[src/rtl/carregador_programa_pkg.sv]
// Shared definitions for the program loader: FSM encoding, stream framing
// constants and state-class helpers used by the top and the word assembler.
package carregador_programa_pkg;

  localparam int BYTES_POR_PALAVRA = 4;
  localparam int BYTES_CABECALHO   = 2;

  typedef enum logic [2:0] {
    OCIOSO   = 3'd0,
    CONTAGEM = 3'd1,
    DADOS    = 3'd2,
    CHECKSUM = 3'd3,
    LIBERA   = 3'd4,
    EXECUTA  = 3'd5,
    ERRO     = 3'd6
  } estado_t;

  // States in which the upstream byte stream is consumed.
  function automatic logic aceita_bytes(input estado_t e);
    return (e == CONTAGEM) || (e == DADOS) || (e == CHECKSUM);
  endfunction

  function automatic logic em_carga(input estado_t e);
    return (e == CONTAGEM) || (e == DADOS) || (e == CHECKSUM) || (e == LIBERA);
  endfunction

endpackage

[src/rtl/carregador_programa_montador.sv]
// Big-endian word assembler: keeps the first three bytes of a word and
// presents the full word combinationally while its fourth byte is accepted.
module montador_palavra
  import carregador_programa_pkg::*;
(
  input  logic        clk,
  input  logic        reset,
  input  logic        i_limpar,
  input  logic        i_aceito,
  input  logic [7:0]  i_byte,
  output logic [31:0] o_palavra,
  output logic        o_palavra_pronta
);

  logic [1:0]  r_idx;
  logic [23:0] r_parcial;

  assign o_palavra        = {r_parcial, i_byte};
  assign o_palavra_pronta = i_aceito && (r_idx == 2'(BYTES_POR_PALAVRA - 1));

  always_ff @(posedge clk or negedge reset) begin
    if (!reset) begin
      r_idx     <= '0;
      r_parcial <= '0;
    end else if (i_limpar) begin
      r_idx     <= '0;
      r_parcial <= '0;
    end else if (i_aceito) begin
      r_idx     <= r_idx + 2'd1;
      r_parcial <= o_palavra[23:0];
    end
  end

endmodule

[src/rtl/carregador_programa.sv]
// Boot loader: holds the processor in reset, writes a checksummed byte-stream
// program into instruction memory, then releases the processor reset.
module carregador_programa
  import carregador_programa_pkg::*;
#(
  parameter int ADDR_WIDTH     = 8,
  parameter int RELEASE_CYCLES = 2
) (
  input  logic                  clk,
  input  logic                  reset,
  input  logic                  carregar,
  input  logic                  byte_valid,
  input  logic [7:0]            byte_dado,
  output logic                  byte_ready,
  output logic                  imem_we,
  output logic [ADDR_WIDTH-1:0] imem_addr,
  output logic [31:0]           imem_wdata,
  output logic                  proc_reset,
  output logic                  ocupado,
  output logic                  erro,
  output logic [ADDR_WIDTH:0]   palavras,
  output estado_t               estado_dbg
);

  // Handshake: a byte moves on a rising edge where byte_valid && byte_ready;
  // byte_ready is registered and never depends on byte_valid.
  localparam int          RW         = $clog2(RELEASE_CYCLES + 1);
  localparam logic [16:0] CAPACIDADE = 17'(1) << ADDR_WIDTH;

  estado_t               r_estado, w_prox;
  logic                  r_byte_ready, r_imem_we, r_proc_reset, r_ocupado, r_erro;
  logic [ADDR_WIDTH-1:0] r_imem_addr;
  logic [31:0]           r_imem_wdata;
  logic [ADDR_WIDTH:0]   r_palavras;
  logic [7:0]            r_soma, r_n_alto;
  logic [15:0]           r_n;
  logic                  r_hdr_idx;
  logic [RW-1:0]         r_rel;

  logic        w_aceito, w_hdr_fim, w_pronta, w_ultima, w_inicia;
  logic [15:0] w_n;
  logic [7:0]  w_soma;
  logic [31:0] w_palavra;

  assign w_aceito  = byte_valid && r_byte_ready;
  assign w_hdr_fim = w_aceito && (r_estado == CONTAGEM) &&
                     (r_hdr_idx == 1'(BYTES_CABECALHO - 1));
  assign w_n       = {r_n_alto, byte_dado};
  assign w_soma    = r_soma + byte_dado;
  assign w_ultima  = w_pronta && ((17'(r_palavras) + 17'd1) == {1'b0, r_n});
  assign w_inicia  = (w_prox == CONTAGEM) && (r_estado != CONTAGEM);

  montador_palavra u_montador (
    .clk              (clk),
    .reset            (reset),
    .i_limpar         (w_inicia),
    .i_aceito         (w_aceito && (r_estado == DADOS)),
    .i_byte           (byte_dado),
    .o_palavra        (w_palavra),
    .o_palavra_pronta (w_pronta)
  );

  always_comb begin
    w_prox = r_estado;
    case (r_estado)
      OCIOSO, EXECUTA, ERRO: if (carregar) w_prox = CONTAGEM;
      CONTAGEM: begin
        if (w_hdr_fim) begin
          if (w_n == 16'd0)                    w_prox = CHECKSUM;
          else if ({1'b0, w_n} > CAPACIDADE)   w_prox = ERRO;
          else                                 w_prox = DADOS;
        end
      end
      DADOS:    if (w_ultima) w_prox = CHECKSUM;
      CHECKSUM: if (w_aceito) w_prox = (w_soma == 8'd0) ? LIBERA : ERRO;
      LIBERA:   if (r_rel == RW'(RELEASE_CYCLES - 1)) w_prox = EXECUTA;
      default:  w_prox = OCIOSO;
    endcase
  end

  // Outputs are decoded from the next state so they change on the same edge.
  always_ff @(posedge clk or negedge reset) begin
    if (!reset) begin
      r_estado     <= OCIOSO;
      r_byte_ready <= 1'b0;
      r_imem_we    <= 1'b0;
      r_imem_addr  <= '0;
      r_imem_wdata <= '0;
      r_proc_reset <= 1'b1;
      r_ocupado    <= 1'b0;
      r_erro       <= 1'b0;
      r_palavras   <= '0;
      r_soma       <= '0;
      r_n_alto     <= '0;
      r_n          <= '0;
      r_hdr_idx    <= 1'b0;
      r_rel        <= '0;
    end else begin
      r_estado     <= w_prox;
      r_byte_ready <= aceita_bytes(w_prox);
      r_ocupado    <= em_carga(w_prox);
      r_proc_reset <= (w_prox != EXECUTA);
      r_erro       <= (w_prox == ERRO);
      r_imem_we    <= w_pronta;
      r_rel        <= (r_estado == LIBERA) ? r_rel + RW'(1) : '0;
      if (w_inicia) begin
        r_soma     <= '0;
        r_palavras <= '0;
        r_n_alto   <= '0;
        r_n        <= '0;
        r_hdr_idx  <= 1'b0;
      end else begin
        if (w_aceito) r_soma <= w_soma;
        if (w_aceito && (r_estado == CONTAGEM)) begin
          r_hdr_idx <= r_hdr_idx + 1'b1;
          r_n_alto  <= byte_dado;
          if (w_hdr_fim) r_n <= w_n;
        end
        if (w_pronta) begin
          r_imem_addr  <= r_palavras[ADDR_WIDTH-1:0];
          r_imem_wdata <= w_palavra;
          r_palavras   <= r_palavras + 1'b1;
        end
      end
    end
  end

  assign byte_ready = r_byte_ready;
  assign imem_we    = r_imem_we;
  assign imem_addr  = r_imem_addr;
  assign imem_wdata = r_imem_wdata;
  assign proc_reset = r_proc_reset;
  assign ocupado    = r_ocupado;
  assign erro       = r_erro;
  assign palavras   = r_palavras;
  assign estado_dbg = r_estado;

endmodule

[config.mk]
export PLATFORM = asap7
export DESIGN_NAME = carregador_programa
export DESIGN_NICKNAME = d
export VERILOG_FILES = /design/src/rtl/carregador_programa_pkg.sv /design/src/rtl/carregador_programa_montador.sv /design/src/rtl/carregador_programa.sv
export SDC_FILE = /design/constraint.sdc
export NUM_CORES = 1
export LEC_CHECK = 0
export BUFFER_PORTS_ARGS = -buffer_cell BUFx2_ASAP7_75t_R
export CAP_MARGIN = 15
export CELL_PAD_IN_SITES_DETAIL_PLACEMENT = 1
export CELL_PAD_IN_SITES_GLOBAL_PLACEMENT = 2
export CORE_ASPECT_RATIO = 0.7
export CORE_MARGIN = 1
export CORE_UTILIZATION = 37
export CORNER = BC
export DETAILED_ROUTE_END_ITERATION = 7
export HOLD_SLACK_MARGIN = 10.0
export PLACE_DENSITY_LB_ADDON = 0.1
export RECOVER_POWER = 25
export SLEW_MARGIN = 30
export SYNTH_ARGS = -nofsm -noshare
export SYNTH_HDL_FRONTEND = slang
export SYNTH_HIERARCHICAL = 1
export SYNTH_MINIMUM_KEEP_SIZE = 0
export SYNTH_SLANG_ARGS = --single-unit
[constraint.sdc]
# times in ps, capacitances in fF
create_clock -name clk -period 470 [get_ports clk]
set_clock_uncertainty 20 [all_clocks]
set_input_delay 94 -clock clk [delete_from_list [all_inputs] [get_ports clk]]
set_output_delay 94 -clock clk [all_outputs]
set_load 0.5 [all_outputs]
[asap7_excerpts/config.mk]
# Some lines of asap7/config.mk
# A value set with ?= is a default, which the design's own settings replace.
export DONT_USE_CELLS          = *x1p*_ASAP7* *xp*_ASAP7*
export DONT_USE_CELLS          += SDF* ICG*
export IO_PLACER_H             ?= M4
export IO_PLACER_V             ?= M5
export MIN_ROUTING_LAYER       ?= M2
export MIN_CLK_ROUTING_LAYER   ?= M4
export MAX_ROUTING_LAYER       ?= M7
[asap7_excerpts/tech.lef]
# Some lines of asap7/lef/asap7_tech_1x_201209.lef
LAYER M1
  TYPE ROUTING ;
  DIRECTION VERTICAL ;
  PITCH 0.036 ;
  WIDTH 0.018 ;
END M1
LAYER M2
  TYPE ROUTING ;
  DIRECTION HORIZONTAL ;
  WIDTH 0.018 ;
  PITCH 0.045 0.036 ;
END M2
LAYER M3
  TYPE ROUTING ;
  DIRECTION VERTICAL ;
  PITCH 0.036 ;
  WIDTH 0.018 ;
END M3
LAYER M4
  TYPE ROUTING ;
  DIRECTION HORIZONTAL ;
  PITCH 0.048 ;
  WIDTH 0.024 ;
END M4
LAYER M5
  TYPE ROUTING ;
  DIRECTION VERTICAL ;
  PITCH 0.048 ;
  WIDTH 0.024 ;
END M5
LAYER M6
  TYPE ROUTING ;
  DIRECTION HORIZONTAL ;
  PITCH 0.064 ;
  WIDTH 0.032 ;
END M6
LAYER M7
  TYPE ROUTING ;
  DIRECTION VERTICAL ;
  PITCH 0.064 ;
  WIDTH 0.032 ;
  TYPE ROUTING ;
  DIRECTION VERTICAL ;
END M7
# Some lines of asap7/lef/asap7sc7p5t_28_R_1x_220121a.lef
SITE asap7sc7p5t
  CLASS CORE ;
  SIZE 0.054 BY 0.270 ;
END asap7sc7p5t
[asap7_excerpts/setRC.tcl]
# Some lines of asap7/setRC.tcl
# Resistance in kohm and capacitance in fF, per um of wire. Final timing uses extracted values instead.
set_layer_rc -layer M2 -resistance 4.62311E-02 -capacitance 1.84542E-01
set_layer_rc -layer M3 -resistance 3.63251E-02 -capacitance 1.53955E-01
set_layer_rc -layer M4 -resistance 2.03083E-02 -capacitance 1.89434E-01
set_layer_rc -layer M5 -resistance 1.93005E-02 -capacitance 1.71593E-01
set_layer_rc -layer M6 -resistance 1.18619E-02 -capacitance 1.76146E-01
set_layer_rc -layer M7 -resistance 1.25311E-02 -capacitance 1.47030E-01
set_wire_rc -signal -resistance 3.23151E-02 -capacitance 1.73323E-01
set_wire_rc -clock -resistance 5.13971E-02 -capacitance 1.44549E-01
[asap7_excerpts/cells.lib]
/* An excerpt, not the whole library; the values are those that the flow read. Cells: for some kinds
   of gate, the type with the most total area after synthesis. It also covers part of the worst
   setup path after layout. Delay tables are given for some arcs of that path, cut to the rows and
   columns near its slews and loads. All files have the units and conditions of the first. Other
   cells, attributes and tables are omitted. */
/* asap7/lib/NLDM/asap7sc7p5t_INVBUF_RVT_FF_nldm_220122.lib.gz */
library (asap7sc7p5t_INVBUF_RVT_FF_nldm_211120) {
  delay_model : table_lookup;
  capacitive_load_unit (1,ff);
  leakage_power_unit : "1pW";
  time_unit : "1ps";
  voltage_unit : "1V";
  input_threshold_pct_fall : 50;
  input_threshold_pct_rise : 50;
  nom_temperature : 0;
  nom_voltage : 0.77;
  output_threshold_pct_fall : 50;
  output_threshold_pct_rise : 50;
  slew_lower_threshold_pct_fall : 10;
  slew_lower_threshold_pct_rise : 10;
  slew_upper_threshold_pct_fall : 90;
  slew_upper_threshold_pct_rise : 90;
  operating_conditions (PVT_0P77V_0C) {
    process : 1;
    temperature : 0;
    voltage : 0.77;
  }
  cell (INVx1_ASAP7_75t_R) {
    area : 0.04374;
    leakage_power () {
      value : 32.6162;
    }
    pin (Y) {
      direction : output;
      function : "!A";
    }
    pin (A) {
      direction : input;
      capacitance : 0.683716;
      rise_capacitance : 0.683678;
      fall_capacitance : 0.683716;
    }
  }
}
/* asap7/lib/NLDM/asap7sc7p5t_OA_RVT_FF_nldm_211120.lib.gz */
library (asap7sc7p5t_OA_RVT_FF_nldm_211120) {
  lu_table_template (delay_template_7x7_x1) {
    variable_1 : input_net_transition;
    variable_2 : total_output_net_capacitance;
  }
  cell (OA211x2_ASAP7_75t_R) {
    area : 0.11664;
    leakage_power () {
      value : 109.87;
    }
    pin (Y) {
      direction : output;
      function : "(A1 * B * C) + (A2 * B * C)";
    }
    pin (A1) {
      direction : input;
      capacitance : 0.541166;
      rise_capacitance : 0.536639;
      fall_capacitance : 0.541166;
    }
    pin (A2) {
      direction : input;
      capacitance : 0.570419;
      rise_capacitance : 0.570067;
      fall_capacitance : 0.570419;
    }
    pin (B) {
      direction : input;
      capacitance : 0.437017;
      rise_capacitance : 0.437017;
      fall_capacitance : 0.430291;
    }
    pin (C) {
      direction : input;
      capacitance : 0.447261;
      rise_capacitance : 0.447261;
      fall_capacitance : 0.439142;
    }
  }
  cell (OA21x2_ASAP7_75t_R) {
    area : 0.10206;
    pin (Y) {
      direction : output;
      function : "(A1 * B) + (A2 * B)";
      timing () {
        related_pin : "A2";
        timing_sense : positive_unate;
        timing_type : combinational;
        cell_fall (delay_template_7x7_x1) {
          index_1 ("40, 80, 160");
          index_2 ("1.44, 2.88");
          values ( \
            "25.9783, 28.526", \
            "32.7493, 35.4234", \
            "42.1868, 45.1017" \
          );
        }
      }
    }
    pin (A1) {
      direction : input;
      capacitance : 0.618357;
      rise_capacitance : 0.61012;
      fall_capacitance : 0.618357;
    }
    pin (A2) {
      direction : input;
      capacitance : 0.64849;
      rise_capacitance : 0.64849;
      fall_capacitance : 0.648421;
    }
    pin (B) {
      direction : input;
      capacitance : 0.636321;
      rise_capacitance : 0.636321;
      fall_capacitance : 0.629252;
    }
  }
}
/* asap7/lib/NLDM/asap7sc7p5t_SIMPLE_RVT_FF_nldm_211120.lib.gz */
library (asap7sc7p5t_SIMPLE_RVT_FF_nldm_250407) {
  lu_table_template (delay_template_7x7) {
    variable_1 : input_net_transition;
    variable_2 : total_output_net_capacitance;
  }
  cell (AND2x2_ASAP7_75t_R) {
    area : 0.08748;
    pin (Y) {
      direction : output;
      function : "(A * B)";
      timing () {
        related_pin : "B";
        timing_sense : positive_unate;
        timing_type : combinational;
        cell_fall (delay_template_7x7) {
          index_1 ("5, 10, 20");
          index_2 ("23.04, 46.08");
          values ( \
            "40.448, 67.2566", \
            "42.1023, 68.8939", \
            "45.2973, 72.1149" \
          );
        }
      }
    }
    pin (A) {
      direction : input;
      capacitance : 0.565527;
      rise_capacitance : 0.565527;
      fall_capacitance : 0.554236;
    }
    pin (B) {
      direction : input;
      capacitance : 0.577011;
      rise_capacitance : 0.576139;
      fall_capacitance : 0.577011;
    }
  }
  cell (NAND2x1_ASAP7_75t_R) {
    area : 0.08748;
    cell_leakage_power : 73.0228;
    leakage_power () {
      value : 73.0228;
    }
    pin (Y) {
      direction : output;
      function : "(!A) + (!B)";
    }
    pin (A) {
      direction : input;
      capacitance : 1.07898;
      rise_capacitance : 1.07898;
      fall_capacitance : 1.04531;
    }
    pin (B) {
      direction : input;
      capacitance : 1.08055;
      rise_capacitance : 1.07894;
      fall_capacitance : 1.08055;
    }
  }
  cell (NAND2x2_ASAP7_75t_R) {
    area : 0.1458;
    pin (Y) {
      direction : output;
      function : "(!A) + (!B)";
      timing () {
        related_pin : "A";
        timing_sense : negative_unate;
        timing_type : combinational;
        cell_fall (delay_template_7x7) {
          index_1 ("10, 20, 40");
          index_2 ("1.44, 2.88, 5.76, 11.52");
          values ( \
            "6.47203, 8.15721, 11.1602, 17.0432", \
            "7.55502, 9.50071, 12.9205, 19.0294", \
            "8.84472, 11.3247, 15.4334, 22.4071" \
          );
        }
      }
    }
    pin (A) {
      direction : input;
      capacitance : 2.09909;
      rise_capacitance : 2.09909;
      fall_capacitance : 2.03619;
    }
    pin (B) {
      direction : input;
      capacitance : 2.22176;
      rise_capacitance : 2.21795;
      fall_capacitance : 2.22176;
    }
  }
  cell (OR2x2_ASAP7_75t_R) {
    area : 0.08748;
    cell_leakage_power : 106.799;
    leakage_power () {
      value : 106.799;
    }
    pin (Y) {
      direction : output;
      function : "(A) + (B)";
    }
    pin (A) {
      direction : input;
      capacitance : 0.574119;
      rise_capacitance : 0.561511;
      fall_capacitance : 0.574119;
    }
    pin (B) {
      direction : input;
      capacitance : 0.572042;
      rise_capacitance : 0.572042;
      fall_capacitance : 0.571471;
    }
  }
  cell (OR3x1_ASAP7_75t_R) {
    area : 0.08748;
    pin (Y) {
      direction : output;
      function : "(A) + (B) + (C)";
      timing () {
        related_pin : "C";
        timing_sense : positive_unate;
        timing_type : combinational;
        cell_fall (delay_template_7x7) {
          index_1 ("5, 10");
          index_2 ("0.72, 1.44, 2.88, 5.76");
          values ( \
            "19.7481, 22.3152, 26.5745, 33.9556", \
            "20.6325, 23.1986, 27.4568, 34.8433" \
          );
        }
      }
    }
    pin (A) {
      direction : input;
      capacitance : 0.653695;
      rise_capacitance : 0.653695;
      fall_capacitance : 0.652467;
    }
    pin (B) {
      direction : input;
      capacitance : 0.613187;
      rise_capacitance : 0.60146;
      fall_capacitance : 0.613187;
    }
    pin (C) {
      direction : input;
      capacitance : 0.646268;
      rise_capacitance : 0.633163;
      fall_capacitance : 0.646268;
    }
  }
}
/* asap7/lib/NLDM/asap7sc7p5t_SEQ_RVT_FF_nldm_220123.lib */
library (asap7sc7p5t_SEQ_RVT_FF_nldm_220123) {
  cell (DFFASRHQNx1_ASAP7_75t_R) {
    area : 0.37908;
    leakage_power () {
      value : 190.671;
    }
    pin (QN) {
      direction : output;
      function : "IQN";
    }
    pin (CLK) {
      direction : input;
      capacitance : 0.503152;
      rise_capacitance : 0.503152;
      fall_capacitance : 0.502958;
    }
    pin (D) {
      direction : input;
      capacitance : 0.623429;
      rise_capacitance : 0.623429;
      fall_capacitance : 0.620511;
    }
    pin (RESETN) {
      direction : input;
      capacitance : 0.802909;
      rise_capacitance : 0.802909;
      fall_capacitance : 0.800303;
    }
    pin (SETN) {
      direction : input;
      capacitance : 1.16446;
      rise_capacitance : 1.16211;
      fall_capacitance : 1.16446;
    }
    ff (IQN,IQNN) {
      clear : "!SETN";
      clocked_on : "CLK";
      next_state : "!D";
      preset : "!RESETN";
    }
  }
}
======== Use of the excerpt's cells after synthesis ========
instances and area
  cell                           count  area of all instances (sq um)
  DFFASRHQNx1                    118    44.731
  OA211x2                        60     6.998
  NAND2x1                        76     6.648
  INVx1                          119    5.205
  OA21x2                         47     4.797
  OR2x2                          37     3.237
  AND2x2                         13     1.137
  OR3x1                          6      0.525
  NAND2x2                        1      0.146
  types not in the excerpt (36)  183    21.389
  all cells                      660    94.814

======== Slew, load and delay along the final worst setup path ========
Extracted parasitics: loads include the wires, and delays are computed at the effective capacitance, not at the whole load.
launch
  kind .................................... register to register
  launch clock arrival .................... 65.0 ps
arc by arc
  cell         timing arc  edge in and out  input wire delay (ps)  input transition (ps)  fanout  output load (fF)  arc delay (ps)
  DFFASRHQNx1  CLK->QN     rise->fall       0.0                    12.4                   8       7.45              62.2
  INVx1        A->Y        fall->rise       0.5                    51.7                   4       3.96              27.1
  AND4x1       A->Y        rise->rise       0.7                    36.4                   2       6.26              43.1
  INVx8        A->Y        rise->fall       1.0                    44.6                   2       1.45              6.5
  OR3x1        C->Y        fall->fall       0.1                    8.8                    2       1.62              23.5
  INVx1        A->Y        fall->rise       0.1                    13.5                   2       1.63              10.2
  AND4x1       D->Y        rise->rise       0.2                    13.4                   1       0.65              22.2
  AND5x1       D->Y        rise->rise       0.1                    9.9                    1       0.99              30.5
  AND5x1       E->Y        rise->rise       0.1                    14.4                   1       0.64              30.2
  OA211x2      B->Y        rise->rise       0.0                    11.7                   1       0.76              20.0
  AO21x1       A2->Y       rise->rise       0.1                    8.0                    3       3.70              21.7
  NAND2x2      A->Y        rise->fall       0.2                    25.4                   4       3.02              10.1
  AND2x2       B->Y        fall->fall       0.4                    12.9                   30      24.52             33.0
  OA21x2       A2->Y       fall->fall       20.7                   94.4                   1       0.73              33.1
at the end point
  arrival ................................. 462.4 ps
  required time ........................... 505.4 ps
  setup slack ............................. 43.1 ps

==> key figures <==
Status
  • Status: complete, no violations

Clocking
  • Clock Tree Buf Depth: 2
  • Post-CTS sizing: 0
  • H-tree levels: 4
  • Clock latency on the worst-skew pair: 65 ps
  • CTS Sinks: 118
  • Worst-path clk slew: 12 ps
  • CTS tree: built
  • Post-CTS setup buffers: 0
  • CTS Hold Bufs: 0
  • CTS Root Buffer Type: BUFx4
  • Num CTS Buffers: 17

Global routing
  • First-pass GRT wire length: 3250 um
  • Grt ovf: 0
  • Total track usage: 0.0781
  • Largest net degree at the start of global routing: 53
  • Vias in the first global route: 6058

STA
  • Final hold vios: 0
  • F_max: 2.34 GHz
  • Max-Slew Margin vs Limit: 0.394
  • RSZ-0062 raised after global routing: no
  • Fin Hold WS: 19.2 ps
  • Slew Viols, Final: 0
  • Fin crit share: 0.908
  • Final setup viols: 0
  • Setup TNS: 0 ps
  • Tightest Pin Transition: 194 ps
  • Final Critical Period: 427 ps

Finish
  • Register area: 44.7 sq um
  • Fraction of layout cells with a size suffix above 1: 0.373
  • Most frequent cells in the layout: 118 x DFFASRHQNx1, 118 x TIEHIx1, 117 x INVx1
  • Area Growth Syn to Fin: 16.0%
  • Multi-input logic area: 40.2 sq um
  • Fill cells: 1605
  • N_diodes: 0
  • Fin cells: 942
  • Final #Nets: 844

Synthesis
  • Synth top area cells: DFFASRHQNx1 47%, OA211x2 7.4%, NAND2x1 7.0%, INVx1 5.5%, OA21x2 5.1%
  • Syn avg cell area: 0.144 sq um
  • Post-synth top area share: 0.472
  • Ys flop type: DFFASRHQNx1
  • Async set-reset flop share out of synthesis: 1.00
  • Synth cell types: 45
  • Post-Syn Area: 94.8 sq um
  • Yosys top cell by area: DFFASRHQNx1
  • #FFs+latches synth: 118
  • Ys Warns: 33
  • Post-Syn Instances: 660
  • Seq/Total Area, Yosys: 0.472

Drt
  • Post-DRT Antenna Nets: 0
  • Post-route DRC: 0
  • Final wirelength: 2040 um
  • Top layer in use: M5
  • Vias per cell: 6.77
  • M2 WL: 938 um
  • Drt pass-1 iters: 4
  • M3 wire length: 933 um
  • Routed wl M4: 129 um
  • Drt wl/cell: 2.17 um
  • 1st-iter DRT viols: 235
  • DR vias: 6382

Place
  • Buffers on Ports: 68
  • Routability Congestion: 0.551
  • Dpl hpwl: 1460 um
  • Placed Cells: 910

Power
  • Leak: 60.3 nW
  • Share of power burned in registers: 0.326
  • VDD IR max: 3190 uV
  • Pwr dens: 14200 nW/um^2
  • Combinational share of power: 0.385
  • Cell internal pwr: 0.994 mW
  • P_sw: 0.564 mW
  • Sw frac: 0.362
  • Clock Power Share: 0.289

Worst setup path
  • Critical path launch point type: flip-flop
  • Crit end category: flip-flop
  • Worst Path Arrival: 462 ps
  • WS Path Type: reg -> reg
  • CP required: 505 ps
  • Worst-path fanout max: 30

Job
  • MaxCap Viol Count: 0

Die
  • Die height: 15.4 um
  • # rows: 49
  • Core region area: 252 sq um
  • Boundary Pins: 69
  • DIE WIDTH: 21.1 um
  • Die area: 325 sq um
  • Initial core utilization: 0.376

Hold path
  • Worst hold path class: reg -> reg
## flip-flops by register name, indices dropped and copies added, names as in the netlist
name	flops
r_n_alto	8
imem_addr	8
proc_reset	1
imem_we	1
r_n	16
r_rel	2
r_hdr_idx	1
estado_dbg	3
u_montador/r_parcial	24
palavras	9
byte_ready	1
ocupado	1
r_soma	8
imem_wdata	32
erro	1
u_montador/r_idx	2
## final cells by class
class | count | share of cell area
Sequential cell | 118 | 0.407
Multi-Input combinational cell | 373 | 0.365
Timing Repair Buffer | 83 | 0.0578
Inverter | 120 | 0.0489
Tie cell | 118 | 0.0469
Clock buffer | 23 | 0.0412
Tap cell | 98 | 0.0260
Clock inverter | 9 | 0.00703
## cell families after synthesis
group / count (synthesis) / synth area share
flops: 118 / 0.472
compound gates: 150 / 0.186
buf+inv: 167 / 0.104
fa+ha+maj: 6 / 0.00907
other cells: 2 / 0.000923
simple gates: 190 / 0.183
xor+xnor: 27 / 0.0458
## worst paths after layout
| kind | cells after the start | from | endpoint | slack [ps] |
|---|---|---|---|---|
| hold / removal | 1 | imem_addr[0]$_DFFE_PN0P_ | imem_addr[0]$_DFFE_PN0P_ | 19 |
| hold reg to reg | 1 | imem_addr[0]$_DFFE_PN0P_ | imem_addr[0]$_DFFE_PN0P_ | 19 |
| setup reg to reg | 13 | estado_dbg[1]$_DFF_PN0_ | imem_wdata[6]$_DFFE_PN0P_ | 43 |
| max in group asynchronous | 2 | reset | r_soma[2]$_DFFE_PN0P_ | 254 |
| setup / recovery | 13 | estado_dbg[1]$_DFF_PN0_ | imem_wdata[6]$_DFFE_PN0P_ | 43 |
| min in group asynchronous | 1 | reset | imem_wdata[25]$_DFFE_PN0P_ | 39 |
## cells in the mapped netlist, drive strengths merged, types with 10 or more instances
| cell | instances |
|---|---|
| INV | 120 |
| AO21 | 14 |
| NAND2 | 77 |
| AND4 | 12 |
| OA21 | 47 |
| AND3 | 20 |
| OA211 | 60 |
| BUF | 47 |
| NOR2 | 10 |
| XNOR2 | 20 |
| AND2 | 13 |
| DFFASRHQN | 118 |
| OR2 | 37 |
## through the flow
| stage | utilization | power (mW) | setup WS (ps) | cell area, sq um |
|---|---|---|---|---|
| 3_5_place_dp | 0.415 | 1.12 | 19.4 | 105 |
| 5_1_grt | 0.436 | 1.62 | 29.8 | 110 |
| 2_1_floorplan | - | 1.03 | 2.40 | 99.9 |
| 6_report | 0.436 | 1.56 | 43.1 | 110 |
| 4_1_cts | 0.436 | 1.57 | 48.2 | 110 |
| 3_3_place_gp | 0.415 | 1.11 | 19.7 | 105 |
## power groups by stage
stage	registers, mW	logic, mW	clock network (mW)
after detailed placement	0.514	0.602	0
after global placement	0.512	0.596	0
after floorplan	0.487	0.546	0
final	0.508	0.600	0.450
after CTS	0.508	0.604	0.457
after global routing	0.514	0.632	0.470
## critical path, cell delays in order, from the launching register on
cell         delay [ps]
DFFASRHQNx1          62
INVx1                27
AND4x1               43
INVx8                 6
OR3x1                23
INVx1                10
AND4x1               22
AND5x1               30
AND5x1               30
OA211x2              20
AO21x1               22
NAND2x2              10
AND2x2               33
OA21x2               33
## layer usage
layer,vias up,GRT usage
M7,-,0
M6,0,0
M5,0,0.0178
M4,51,0.0254
M3,265,0.143
M2,3694,0.198
M1,2372,-
Note: power is estimated with default switching activity, not from simulation.
